`src/rtl/uart_pkg.sv`:
```
// Shared UART definitions: receiver state encoding, default frame geometry
// and parity mode constants used by both the receive and transmit paths.
package uart_pkg;

  localparam int UART_DATA_BITS  = 8;
  localparam int UART_OVERSAMPLE = 16;

  localparam logic UART_PARITY_EVEN = 1'b0;
  localparam logic UART_PARITY_ODD  = 1'b1;

  typedef enum logic [2:0] {
    ST_IDLE      = 3'd0,
    ST_START     = 3'd1,
    ST_DATA      = 3'd2,
    ST_PARITY    = 3'd3,
    ST_STOP      = 3'd4,
    ST_WAIT_HIGH = 3'd5
  } uart_state_e;

  // Narrower words are zero-extended by the caller, which leaves the XOR unchanged.
  function automatic logic parity_of(input logic [7:0] d);
    return ^d;
  endfunction

endpackage

```
`src/rtl/uart_sync2.sv`:
```
// Two-flop synchronizer for a single asynchronous bit, with a selectable
// reset value so an idle-high line does not look like a start edge out of reset.
module uart_sync2 #(
  parameter logic RESET_VAL = 1'b1
) (
  input  logic clk,
  input  logic rst,
  input  logic d,
  output logic q
);

  logic meta_r;
  logic sync_r;

  // Two-stage capture of the asynchronous input.
  always_ff @(posedge clk) begin
    if (rst) begin
      meta_r <= RESET_VAL;
      sync_r <= RESET_VAL;
    end else begin
      meta_r <= d;
      sync_r <= meta_r;
    end
  end

  assign q = sync_r;

endmodule

```
`src/rtl/uart_rx.sv`:
```
// Oversampling UART receiver: mid-bit sampling driven by an external
// sample_tick, optional parity, and break handling that waits for the line to return high.
module uart_rx
  import uart_pkg::*;
#(
  parameter int DATA_BITS  = UART_DATA_BITS,
  parameter int OVERSAMPLE = UART_OVERSAMPLE,
  parameter int PARITY_EN  = 1,
  parameter int PARITY_ODD = 0
) (
  input  logic                 clk,
  input  logic                 rst,
  input  logic                 sample_tick,
  input  logic                 rx_in,
  output logic [DATA_BITS-1:0] rx_data,
  output logic                 rx_valid,
  output logic                 parity_err,
  output logic                 frame_err,
  output logic                 busy
);

  localparam int CNT_W = $clog2(OVERSAMPLE);
  localparam logic [CNT_W-1:0] CNT_ZERO  = CNT_W'(0);
  localparam logic [CNT_W-1:0] CNT_ONE   = CNT_W'(1);
  localparam logic [CNT_W-1:0] TICK_HALF = CNT_W'(OVERSAMPLE / 2 - 1);
  localparam logic [CNT_W-1:0] TICK_LAST = CNT_W'(OVERSAMPLE - 1);
  localparam logic [CNT_W-1:0] BIT_LAST  = CNT_W'(DATA_BITS - 1);
  localparam logic ODD_MODE   = (PARITY_ODD != 0) ? UART_PARITY_ODD : UART_PARITY_EVEN;
  localparam logic PARITY_ON  = (PARITY_EN != 0) ? 1'b1 : 1'b0;

  uart_state_e          state_r, state_next_s;
  logic [CNT_W-1:0]     tick_cnt_r, tick_cnt_next_s;
  logic [CNT_W-1:0]     bit_cnt_r, bit_cnt_next_s;
  logic [DATA_BITS-1:0] shift_r, shift_next_s;
  logic                 par_err_r, par_err_next_s;
  logic                 load_s;
  logic                 rx_s;

  uart_sync2 #(.RESET_VAL(1'b1)) u_sync (
    .clk (clk),
    .rst (rst),
    .d   (rx_in),
    .q   (rx_s)
  );

  // Frame state register and its datapath counters.
  always_ff @(posedge clk) begin
    if (rst) begin
      state_r    <= ST_IDLE;
      tick_cnt_r <= CNT_ZERO;
      bit_cnt_r  <= CNT_ZERO;
      shift_r    <= '0;
      par_err_r  <= 1'b0;
    end else begin
      state_r    <= state_next_s;
      tick_cnt_r <= tick_cnt_next_s;
      bit_cnt_r  <= bit_cnt_next_s;
      shift_r    <= shift_next_s;
      par_err_r  <= par_err_next_s;
    end
  end

  // Next-state logic; every counter movement is gated by sample_tick.
  always_comb begin
    state_next_s    = state_r;
    tick_cnt_next_s = tick_cnt_r;
    bit_cnt_next_s  = bit_cnt_r;
    shift_next_s    = shift_r;
    par_err_next_s  = par_err_r;
    load_s          = 1'b0;
    if (sample_tick) begin
      case (state_r)
        ST_IDLE: begin
          tick_cnt_next_s = CNT_ZERO;
          if (!rx_s) begin
            state_next_s = ST_START;
          end else begin
            state_next_s = ST_IDLE;
          end
        end
        ST_START: begin
          if (tick_cnt_r == TICK_HALF) begin
            tick_cnt_next_s = CNT_ZERO;
            bit_cnt_next_s  = CNT_ZERO;
            state_next_s    = rx_s ? ST_IDLE : ST_DATA;
          end else begin
            tick_cnt_next_s = tick_cnt_r + CNT_ONE;
          end
        end
        ST_DATA: begin
          if (tick_cnt_r == TICK_LAST) begin
            tick_cnt_next_s = CNT_ZERO;
            shift_next_s    = {rx_s, shift_r[DATA_BITS-1:1]};
            if (bit_cnt_r == BIT_LAST) begin
              bit_cnt_next_s = CNT_ZERO;
              state_next_s   = PARITY_ON ? ST_PARITY : ST_STOP;
            end else begin
              bit_cnt_next_s = bit_cnt_r + CNT_ONE;
            end
          end else begin
            tick_cnt_next_s = tick_cnt_r + CNT_ONE;
          end
        end
        ST_PARITY: begin
          if (tick_cnt_r == TICK_LAST) begin
            tick_cnt_next_s = CNT_ZERO;
            par_err_next_s  = (parity_of(8'(shift_r)) ^ rx_s) != ODD_MODE;
            state_next_s    = ST_STOP;
          end else begin
            tick_cnt_next_s = tick_cnt_r + CNT_ONE;
          end
        end
        ST_STOP: begin
          if (tick_cnt_r == TICK_LAST) begin
            tick_cnt_next_s = CNT_ZERO;
            load_s          = 1'b1;
            state_next_s    = rx_s ? ST_IDLE : ST_WAIT_HIGH;
          end else begin
            tick_cnt_next_s = tick_cnt_r + CNT_ONE;
          end
        end
        ST_WAIT_HIGH: begin
          tick_cnt_next_s = CNT_ZERO;
          if (rx_s) begin
            state_next_s = ST_IDLE;
          end else begin
            state_next_s = ST_WAIT_HIGH;
          end
        end
        default: begin
          state_next_s    = ST_IDLE;
          tick_cnt_next_s = CNT_ZERO;
          bit_cnt_next_s  = CNT_ZERO;
        end
      endcase
    end else begin
      load_s = 1'b0;
    end
  end

  // Result register: data and flags update together on the stop-bit sample.
  always_ff @(posedge clk) begin
    if (rst) begin
      rx_data    <= '0;
      rx_valid   <= 1'b0;
      parity_err <= 1'b0;
      frame_err  <= 1'b0;
      busy       <= 1'b0;
    end else begin
      rx_valid <= load_s;
      busy     <= (state_next_s != ST_IDLE);
      if (load_s) begin
        rx_data    <= shift_r;
        parity_err <= PARITY_ON & par_err_r;
        frame_err  <= ~rx_s;
      end
    end
  end

endmodule
```
`config.mk`:
```
export PLATFORM = ihp-sg13g2
export DESIGN_NAME = uart_rx
export DESIGN_NICKNAME = d
export VERILOG_FILES = /design/src/rtl/uart_pkg.sv /design/src/rtl/uart_sync2.sv /design/src/rtl/uart_rx.sv
export SDC_FILE = /design/constraint.sdc
export NUM_CORES = 1
export LEC_CHECK = 0
export BUFFER_PORTS_ARGS = -buffer_cell sg13g2_buf_2
export CAP_MARGIN = 5
export CORE_MARGIN = 20
export CORE_UTILIZATION = 53
export CTS_CLUSTER_SIZE = 8
export DETAILED_ROUTE_END_ITERATION = 7
export PLACE_DENSITY = 0.77
export SYNTH_ARGS = -nofsm -noshare
export SYNTH_HDL_FRONTEND = slang
export SYNTH_HIERARCHICAL = 1
export SYNTH_SLANG_ARGS = --single-unit
```
`constraint.sdc`:
```
create_clock -name clk -period 1.1 [get_ports clk]
set_clock_uncertainty 0.1 [all_clocks]
set_input_delay 0.22 -clock clk [delete_from_list [all_inputs] [get_ports clk]]
set_output_delay 0.22 -clock clk [all_outputs]
set_load 0.05 [all_outputs]
```
==> out/metrics.cfg, run 1 <==
[routing]
wl_metal4_microns = 167
drt-metal2-wl_microns = 3260
drt-total-wl_microns = 5740
routed_via_density = 5.31
metal3_length_microns = 2320
drt_pre_antenna_iters = 4
drtIter0Drc = 76
vias = 1512
wl_per_cell_microns = 20.2
drtAntennaViolNets = 0
drcViolationCount = 0

[global_routing]
grt.overflow.total = 0
grt_pass1_vias = 1544
grt.total_usage = 0.0599
grt_pass1_wl_microns = 9180
antenna_found_initial = 0
grt_max_degree = 9

[synth]
syn_avg_cell_area_sq_um = 16.3
synth_seq_cells = 34
seq_area_frac_synth = 0.530
netlist_top_cells_area = dfrbpq_1 (53%), nand2_1 (9.2%), a21oi_1 (7.8%)
yosysMostFrequentCell = nand2_1
syn_inst = 193
synth_warnings = 4
netlist_area_sq_um = 3140
synth_common_cells = nand2_1 (40), dfrbpq_1 (34), a21oi_1 (27), xnor2_1 (10)
ys.flop_type = dfrbpq_1
yosysTopAreaCell = dfrbpq_1
ys_types = 28
synth.top_cell.area_share = 0.530

[clocking]
cts_buffers = 9
hold_buffers = 0
cts_tree = done
htreeDepth = 3
cts_sinks = 34
insertion_delay_ns = 0.22
cts.path.max_buffers = 2
cts-root-buf = buf_4
clkSlewWorstSetupHoldPaths_ns = 0.04

[die]
die_x_microns = 117
num_rows = 19
die_h_microns = 117
nWellTaps = 0
core_region_area_sq_um = 5520
io_pins = 16
die-area_sq_um = 13700
initial_core_util = 0.569

[cells_and_area]
diodes = 0
fin_nets = 285
layout-area-overhead-vs-synth_pct = 34.4
fill_cells = 248
layout-drive-gt1-share = 0.347
utilization = 0.765

[sta]
report.final.slew_viol_count = 0
fin_ws_ns = -0.0390
rsz0062_at_grt = yes
tightest_slew_ns = 0.212
setup_violations = 22
max_freq_ghz = 0.878
fin_crit_sh = 1.04
min_period_ns = 1.14
slew_headroom = 0.915
drv_fanout = 0
hold_violations = 0

[power_and_ir_drop]
intPower_uw = 2030
switching_share = 0.151
p_leak_uw = 0.106
peakVddDrop_uv = 14400
power.share.clock = 0.252
power_density_nw_per_um2 = 565
seq_power_share = 0.705
combPwrFrac = 0.043
p_sw_uw = 359

[critical_path]
critPathArrivalTime_ns = 1.13
start_kind = register
path_buf_inv = 1
crit_path_end = bit_cnt_r[2]
cp-startpoint = tick_cnt_r[1]
worst-path-stages = 6
rr_endpoint = bit_cnt_r[2]
crit_required_ns = 1.09
r2r_slack_ns = -0.04
crit_slowest_cell = dfrbpq_2
cp_max_fo = 3
r2r_start = tick_cnt_r[1]
cpPeakStageDelay_ns = 0.19
ff2ff_path_depth = 6
path_cells = nand4_1, buf_2, or2_1, nor2b_2, nand4_1, a221oi_1
critical-path-top-delay-family = simple AND/OR/NAND/NOR gates
critical_path_class = reg -> reg
cp_common_cell = nand4_1
end_kind = register

[outcome]
violations = setup timing
status = finished with violations

[place]
place_congestion = 0.481
detailedPlace.worstSlack_ns = -0.132
hpwl_microns = 4140
io_buffers = 15

[min_path]
hold_path_class = in -> reg

[run]
cap_violations = 0

-- final cells by class --
| cell class | count | area (sq um) | area share |
|---|---|---|---|
| Sequential cell | 34 | 1670 | 0.397 |
| Tie cell | 34 | 247 | 0.0584 |
| Timing Repair Buffer | 53 | 533 | 0.126 |
| Inverter | 6 | 36.3 | 0.00859 |
| Multi-Input combinational cell | 143 | 1570 | 0.371 |
| Clock inverter | 6 | 32.7 | 0.00774 |
| Clock buffer | 9 | 131 | 0.0309 |
-- how the worst min path moves through the flow --
stage	cells past startpoint	to	slack, ns	start
3_3_place_gp	2	bit_cnt_r[3]	0.17	bit_cnt_r[3]
6_report	2	u_sync/meta_r	0.07	rx_in
4_1_cts	2	u_sync/meta_r	0.06	rx_in
5_1_grt	2	u_sync/meta_r	0.05	rx_in
2_1_floorplan	2	bit_cnt_r[3]	0.15	bit_cnt_r[3]
3_5_place_dp	2	bit_cnt_r[3]	0.16	bit_cnt_r[3]
-- power by group through the flow --
stage	registers (uW)	clock network [uW]	logic, uW
3_3_place_gp	1700	0	91.0
6_report	1680	603	102
3_5_place_dp	1700	0	92.6
5_1_grt	1680	671	114
2_1_floorplan	1710	0	59.4
4_1_cts	1680	623	94.3
-- cell usage in the layout, fill, tap and decap left out, types with 6 or more instances in the layout --
cell type and n:
nand3_1 6, nand2b_1 6, tiehi 34, buf_2 25, inv_1 10, a21oi_1 8, xnor2_1 10, nand2_2 24
a21oi_2 19, o21ai_1 8, buf_4 12, nand2_1 16, or2_1 6, dfrbpq_1 29, buf_1 20
-- cells by family (layout without fill, tap and decap cells) --
kind of cell,count (synthesis),after routing,synth area share
AO/OA/AOI/OAI,42,42,0.130
XOR/XNOR,10,10,0.0462
buffers and inverters,14,74,0.0364
flip-flops,34,34,0.530
other,2,34,0.00462
AND/OR/NAND/NOR,91,91,0.252
-- flip-flops by register name, indices dropped and copies added (netlist names) --
register and count:
par_err_r 1, tick_cnt_r 4, rx_data 8, parity_err 1, state_r 3, shift_r 8
frame_err 1, u_sync/meta_r 1, u_sync/q 1, busy 1, bit_cnt_r 4, rx_valid 1
-- stage by stage --
stage	setup TNS (ns)	instance area, sq um	cells	hold WS [ns]	total power, uW
floorplan	-0.234	3390	225	0.147	1760
global placement	-2.04	3730	265	0.168	1790
detailed placement	-2.57	3730	265	0.164	1790
CTS	-0.186	4000	284	0.0596	2400
global route	-1.63	4220	285	0.0476	2470
finish	-0.427	4220	285	0.0662	2390
-- metal layers --
layer / global-route usage / vias to the layer above / part of all wire
Metal1: - / 827 / -
Metal2: 0.162 / 651 / 0.57
Metal3: 0.0867 / 34 / 0.40
Metal4: 0.00103 / 0 / 0.029
Metal5: 0 / - / 0
-- what timing repair did --
item                       4_1_cts  5_1_grt
setup buffers                    4        1
gates cloned                     0        0
pin swaps                       12       21
resized for setup               15       51
setup endpoints to repair       26       32
Note: power is estimated with default switching activity, not from simulation.
==> run 2: changes to the inputs <==
ABC_AREA = 1   (was not set)
CORE_UTILIZATION = 52   (was 53)
PLACE_DENSITY = 0.76   (was 0.77)
==> out/metrics.cfg, run 2 <==
[outcome]
status = finished with violations
violations = setup timing

[place]
place_congestion = 0.473  ; -1.5%
post_dp_cell_area_sq_um = 3660  ; -1.8%
hpwl_microns = 3460  ; -16%
detailedPlace.worstSlack_ns = -0.114  ; +0.0177 ns
io_buffers = 15  ; unchanged

[sta]
max_freq_ghz = 0.833  ; -5.1%
rsz0062_at_grt = yes
report.final.slew_viol_count = 0  ; unchanged
drv_fanout = 0  ; unchanged
slew_headroom = 0.924  ; +0.00843
whs_ns = 0.0491  ; -0.0171 ns
tightest_slew_ns = 0.191  ; -0.0211 ns
fin_ws_ns = -0.100  ; -0.0611 ns
fin_crit_sh = 1.09  ; +0.0555
min_period_ns = 1.20  ; +0.0611 ns
finalSetupTns_ns = -1.95  ; -1.52 ns
setup_violations = 24  ; +9.1%
hold_violations = 0  ; unchanged

[global_routing]
grt_pass1_vias = 1486  ; -3.8%
grt_pass1_wl_microns = 8030  ; -13%
antenna_found_initial = 0  ; unchanged
grt.overflow.total = 0  ; unchanged
grt_max_degree = 9  ; unchanged
grt.total_usage = 0.0521  ; -0.00778

[synth]
synth_seq_cells = 34  ; unchanged
netlist_top_cells_area = dfrbpq_1 (54%), a21oi_1 (9.1%), o21ai_1 (7.4%)
syn_inst = 204  ; +5.7%
yosysTopAreaCell = dfrbpq_1
yosysMostFrequentCell = dfrbpq_1
synth_common_cells = dfrbpq_1 (34), inv_1 (33), a21oi_1 (31), o21ai_1 (25)
synth.top_cell.area_share = 0.541  ; +0.0103
ys_types = 21  ; -25%
netlist_area_sq_um = 3080  ; -1.9%
synth_warnings = 4  ; unchanged
seq_area_frac_synth = 0.541  ; +0.0103
syn_avg_cell_area_sq_um = 15.1  ; -7.2%
ys.flop_type = dfrbpq_1

[critical_path]
path_cells = nand3_1, nor2b_2, nand2_2, buf_4, nor2_2, buf_1, buf_8, o21ai_1, a21oi_1
start_kind = register
path_buf_inv = 3  ; +2
end_kind = register
critical_path_class = reg -> reg
cp_max_fo = 8  ; +5
cpPeakStageDelay_ns = 0.19  ; about the same
r2r_slack_ns = -0.10  ; -0.06 ns
critical-path-top-delay-family = simple AND/OR/NAND/NOR gates
critPathArrivalTime_ns = 1.20  ; +0.07 ns
crit_slowest_cell = dfrbpq_2
crit_required_ns = 1.10  ; about the same

[die]
num_rows = 19  ; unchanged
die-area_sq_um = 13700  ; about the same
die_h_microns = 117  ; about the same
core_region_area_sq_um = 5520  ; unchanged
initial_core_util = 0.559  ; -0.0109
io_pins = 16  ; unchanged
die_x_microns = 117  ; about the same
nWellTaps = 0  ; unchanged

[routing]
drt_pre_antenna_iters = 4  ; unchanged
vias = 1471  ; -2.7%
drtIter0Drc = 52  ; -32%
drtAntennaViolNets = 0  ; unchanged
wl_per_cell_microns = 16.3  ; -19%
routed_via_density = 4.89  ; -7.9%
drt-total-wl_microns = 4900  ; -15%
drcViolationCount = 0  ; unchanged

[cells_and_area]
diodes = 0  ; unchanged
fill_cells = 254  ; +2.4%
post-route-cell-area_sq_um = 4060  ; -3.9%
layout-area-overhead-vs-synth_pct = 31.7
utilization = 0.736  ; -0.0299
layout-drive-gt1-share = 0.239  ; -0.108
mostFrequentLayoutCells = inv_1 (35), tiehi (34), dfrbpq_1 (32)
fin_nets = 301  ; +5.6%
mostFrequentLayoutCell = inv_1
reg_top3 = rx_data (8), shift_r (8)

[power_and_ir_drop]
p_leak_uw = 0.115  ; +8.6%
power.share.clock = 0.256  ; +0.004
p_sw_uw = 378  ; +5.2%
combPwrFrac = 0.045  ; +0.002
peakVddDrop_uv = 4710  ; -67%
power_density_nw_per_um2 = 593  ; +4.9%
switching_share = 0.157  ; +0.00662
seq_power_share = 0.700  ; -0.005
intPower_uw = 2030  ; about the same

[clocking]
cts_sinks = 34  ; unchanged
cts_tree = done
cts_buffers = 9  ; unchanged
cts.path.max_buffers = 2  ; unchanged
insertion_delay_ns = 0.22  ; about the same
htreeDepth = 3  ; unchanged
cts-root-buf = buf_4
clkSlewWorstSetupHoldPaths_ns = 0.04  ; about the same

[run]
cap_violations = 0  ; unchanged

[min_path]
hold_path_class = in -> reg

==> run 2: cell count changes in the layout (fill, tap and decap cells not counted), moves of 6 or more <==
cell      delta
a21oi_1     +16
a21oi_2     -12
buf_1       +10
inv_1       +25
nand2_2     -18
nand2b_1     -6
nor2_1       +7
o21ai_1     +17
or2_1        -6
==> run 2: cell families after synthesis <==
group	synth area share
AND/OR/NAND/NOR	0.160
other	0.00471
flip-flops	0.541
XOR/XNOR	0.0377
AO/OA/AOI/OAI	0.165
buffers and inverters	0.0919
==> run 2: worst min-delay path: cells and delay by family <==
family / cells / cell delay (ns)
buf+inv: 2 / 0.09
simple gates: 1 / 0.03
==> run 2: metrics by stage <==
stage                     power [uW]  cells
after global routing            2480    301
final                           2410    301
after detailed placement        1800    276
after global placement          1800    276
after CTS                       2420    294
after floorplan                 1770    236
==> run 2: area by class of cell <==
type / count / area (sq um) / share of cell area
Clock buffer: 9 / 131 / 0.0322
Clock inverter: 6 / 32.7 / 0.00805
Timing Repair Buffer: 57 / 541 / 0.133
Multi-Input combinational cell: 124 / 1220 / 0.300
Sequential cell: 34 / 1670 / 0.411
Tie cell: 34 / 247 / 0.0608
Inverter: 37 / 220 / 0.0541
==> run 2: path summary, 6_finish.rpt <==
| kind | startpoint | to | cells past startpoint |
|---|---|---|---|
| worst min-delay path | rx_in | u_sync/meta_r | 3 |
| worst min register to register | u_sync/meta_r | u_sync/q | 2 |
| worst max register to register | tick_cnt_r[0] | shift_r[5] | 9 |
| worst max-delay path | tick_cnt_r[0] | shift_r[5] | 9 |
==> run 2: power groups by stage <==
stage	sequential (uW)	combinational (uW)	clock, uW
after floorplan	1710	65.2	0
after global placement	1700	98.7	0
after detailed placement	1700	99.5	0
after CTS	1680	101	632
after global routing	1680	123	671
final	1680	107	615
==> run 2: routing by layer <==
| metal | vias to the layer above | global-route usage | wire [microns] | part of all wire |
|---|---|---|---|---|
| Metal5 | - | 0 | 0 | 0 |
| Metal4 | 0 | 0 | 106 | 0.022 |
| Metal3 | 20 | 0.0828 | 2090 | 0.43 |
| Metal2 | 614 | 0.132 | 2710 | 0.55 |
| Metal1 | 837 | - | - | - |
==> run 2: timing repair <==
| action | 4_1_cts | 5_1_grt |
|---|---|---|
| setup endpoints to repair | 26 | 32 |
| pin swaps | 3 | 5 |
| hold buffers | 0 | 0 |
| resized for setup | 8 | 25 |
| setup buffers | 3 | 8 |
==> run 3: changes to the inputs <==
ABC_AREA = not set   (was 1)
CORE_UTILIZATION = 53   (was 52)
PLACE_DENSITY = 0.77   (was 0.76)
SETUP_SLACK_MARGIN = 0.5   (was not set)
SKIP_LAST_GASP = 1   (was not set)
==> out/metrics.cfg, run 3 (synthesis gave the netlist of run 1 again) <==
[place]
hpwl_microns = 3980  ; +15%
io_buffers = 15  ; unchanged
detailedPlace.worstSlack_ns = -0.185  ; -0.0706 ns
place_congestion = 0.476  ; +0.53%

[die]
nWellTaps = 0  ; unchanged
core_region_area_sq_um = 5520  ; unchanged
num_rows = 19  ; unchanged
die-area_sq_um = 13700  ; about the same
io_pins = 16  ; unchanged
initial_core_util = 0.569  ; +0.0109
die_x_microns = 117  ; about the same
die_h_microns = 117  ; about the same

[sta]
tightest_slew_ns = 0.232  ; +0.0411 ns
whs_ns = 0.0644  ; +0.0153 ns
report.final.slew_viol_count = 0  ; unchanged
hold_violations = 0  ; unchanged
fin_ws_ns = -0.0637  ; +0.0364 ns
drv_fanout = 0  ; unchanged
slew_headroom = 0.907  ; -0.0164
rsz0062_at_grt = yes
min_period_ns = 1.16  ; -0.0364 ns
fin_crit_sh = 1.06  ; -0.0331
max_freq_ghz = 0.859  ; +3.1%
setup_violations = 24  ; unchanged

[cells_and_area]
fin_nets = 306  ; +1.7%
regArea_sq_um = 1700  ; +1.7%
layout-area-overhead-vs-synth_pct = 45.9
mostFrequentLayoutCell = buf_1
multi_input_area_sq_um = 1570  ; +29%
diodes = 0  ; unchanged
mostFrequentLayoutCells = buf_1 (40), tiehi (34), nand2_1 (21), a21oi_2 (21), nand2_2 (19)
fill_cells = 190  ; -25%
layout-drive-gt1-share = 0.363  ; +0.124
reg_top3 = rx_data (8), shift_r (8)

[power_and_ir_drop]
total_power_uw = 2430  ; +0.89%
power_density_nw_per_um2 = 530  ; -11%
switching_share = 0.161  ; +0.00365
seq_power_share = 0.695  ; -0.005
p_leak_uw = 0.0989  ; -14%
peakVddDrop_uv = 3350  ; -29%
p_sw_uw = 391  ; +3.2%
combPwrFrac = 0.047  ; +0.002
power.share.clock = 0.258  ; +0.002
intPower_uw = 2040  ; +0.46%

[critical_path]
critPathArrivalTime_ns = 1.15  ; -0.05 ns
cpPeakStageDelay_ns = 0.19  ; about the same
start_kind = register
crit_slowest_cell = dfrbpq_2
end_kind = register
critical_path_class = reg -> reg
crit_required_ns = 1.09  ; about the same
path_cells = nand4_1, buf_2, or2_1, nor2b_2, nand4_1, a221oi_1
cp_common_cell = nand4_1
cp_max_fo = 3  ; -5

[global_routing]
use_metal4 = 0.00138  ; +0.00138
grt.overflow.total = 0  ; unchanged
grt.total_usage = 0.0715  ; +0.0194
metal3_usage = 0.104  ; +0.0215
metal2_usage = 0.192  ; +0.0602
grt_busiest_layer = Metal2
antenna_found_initial = 0  ; unchanged
grt_pass1_wl_microns = 10800  ; +34%
grt_pass1_vias = 1711  ; +15%
grt_max_degree = 9  ; unchanged

[clocking]
insertion_delay_ns = 0.22  ; about the same
cts.path.max_buffers = 2  ; unchanged
cts_buffers = 9  ; unchanged
cts_tree = done
htreeDepth = 3  ; unchanged
cts_sinks = 34  ; unchanged
cts-root-buf = buf_4
hold_buffers = 0  ; unchanged
clkSlewWorstSetupHoldPaths_ns = 0.04  ; about the same

[routing]
routed_via_density = 5.58  ; +14%
drt-total-wl_microns = 6760  ; +38%
drt_pre_antenna_iters = 4  ; unchanged
drtIter0Drc = 177  ; +240%
wl_per_cell_microns = 22.1  ; +36%
drcViolationCount = 0  ; unchanged
drtAntennaViolNets = 0  ; unchanged
vias = 1706  ; +16%

[outcome]
status = finished with violations
violations = setup timing

[run]
cap_violations = 0  ; unchanged

[min_path]
hold_path_class = in -> reg

-- run 3: timing repair --
item	CTS	global route
resized for setup	76	13
endpoints found under the setup margin	44	46
endpoints found under the hold margin	0	0
setup buffers	19	4
pin swaps	44	11
-- run 3: layout make-up --
cell class,count,share of cell area
flip-flops and latches,34,0.371
multi-input cells,143,0.343
repair buffers,74,0.189
tie cells,34,0.0539
clock buffers,9,0.0285
inverters,6,0.00792
clock inverters,6,0.00713
-- run 3: worst paths after layout --
| kind | from | endpoint | slack (ns) | cells past startpoint |
|---|---|---|---|---|
| worst min-delay path | rx_in | u_sync/meta_r | 0.06 | 2 |
| worst max register to register | tick_cnt_r[2] | bit_cnt_r[2] | -0.06 | 6 |
| worst min register to register | u_sync/meta_r | u_sync/q | 0.19 | 1 |
| worst max-delay path | tick_cnt_r[2] | bit_cnt_r[2] | -0.06 | 6 |
-- run 3: metrics by stage --
step                 util  std cells  TNS, ns  area [sq um]
floorplan               -        225   -0.104          3470
global placement    0.684        268    -2.41          3770
detailed placement  0.684        268    -3.15          3770
CTS                 0.815        302   -0.170          4500
global route        0.831        306    -2.14          4580
finish              0.831        306   -0.696          4580
-- run 3: critical path: cells and delay by family, from the launching register on --
| family | cells | cell delay (ns) |
|---|---|---|
| flip-flops | 1 | 0.19 |
| AND/OR/NAND/NOR | 4 | 0.47 |
| buffers and inverters | 1 | 0.12 |
| AO/OA/AOI/OAI | 1 | 0.14 |
-- run 3: routing by layer --
metal | wire length [microns] | part of all wire
Metal2 | 3730 | 0.55
Metal4 | 326 | 0.048
Metal3 | 2710 | 0.40
Metal5 | 0 | 0
-- run 3: power groups by stage --
stage               clock network, uW  logic [uW]  registers, uW
finish                            627         113           1690
global route                      688         126           1690
CTS                               631         102           1690
detailed placement                  0        90.4           1710
global placement                    0        89.7           1710
floorplan                           0        64.7           1710
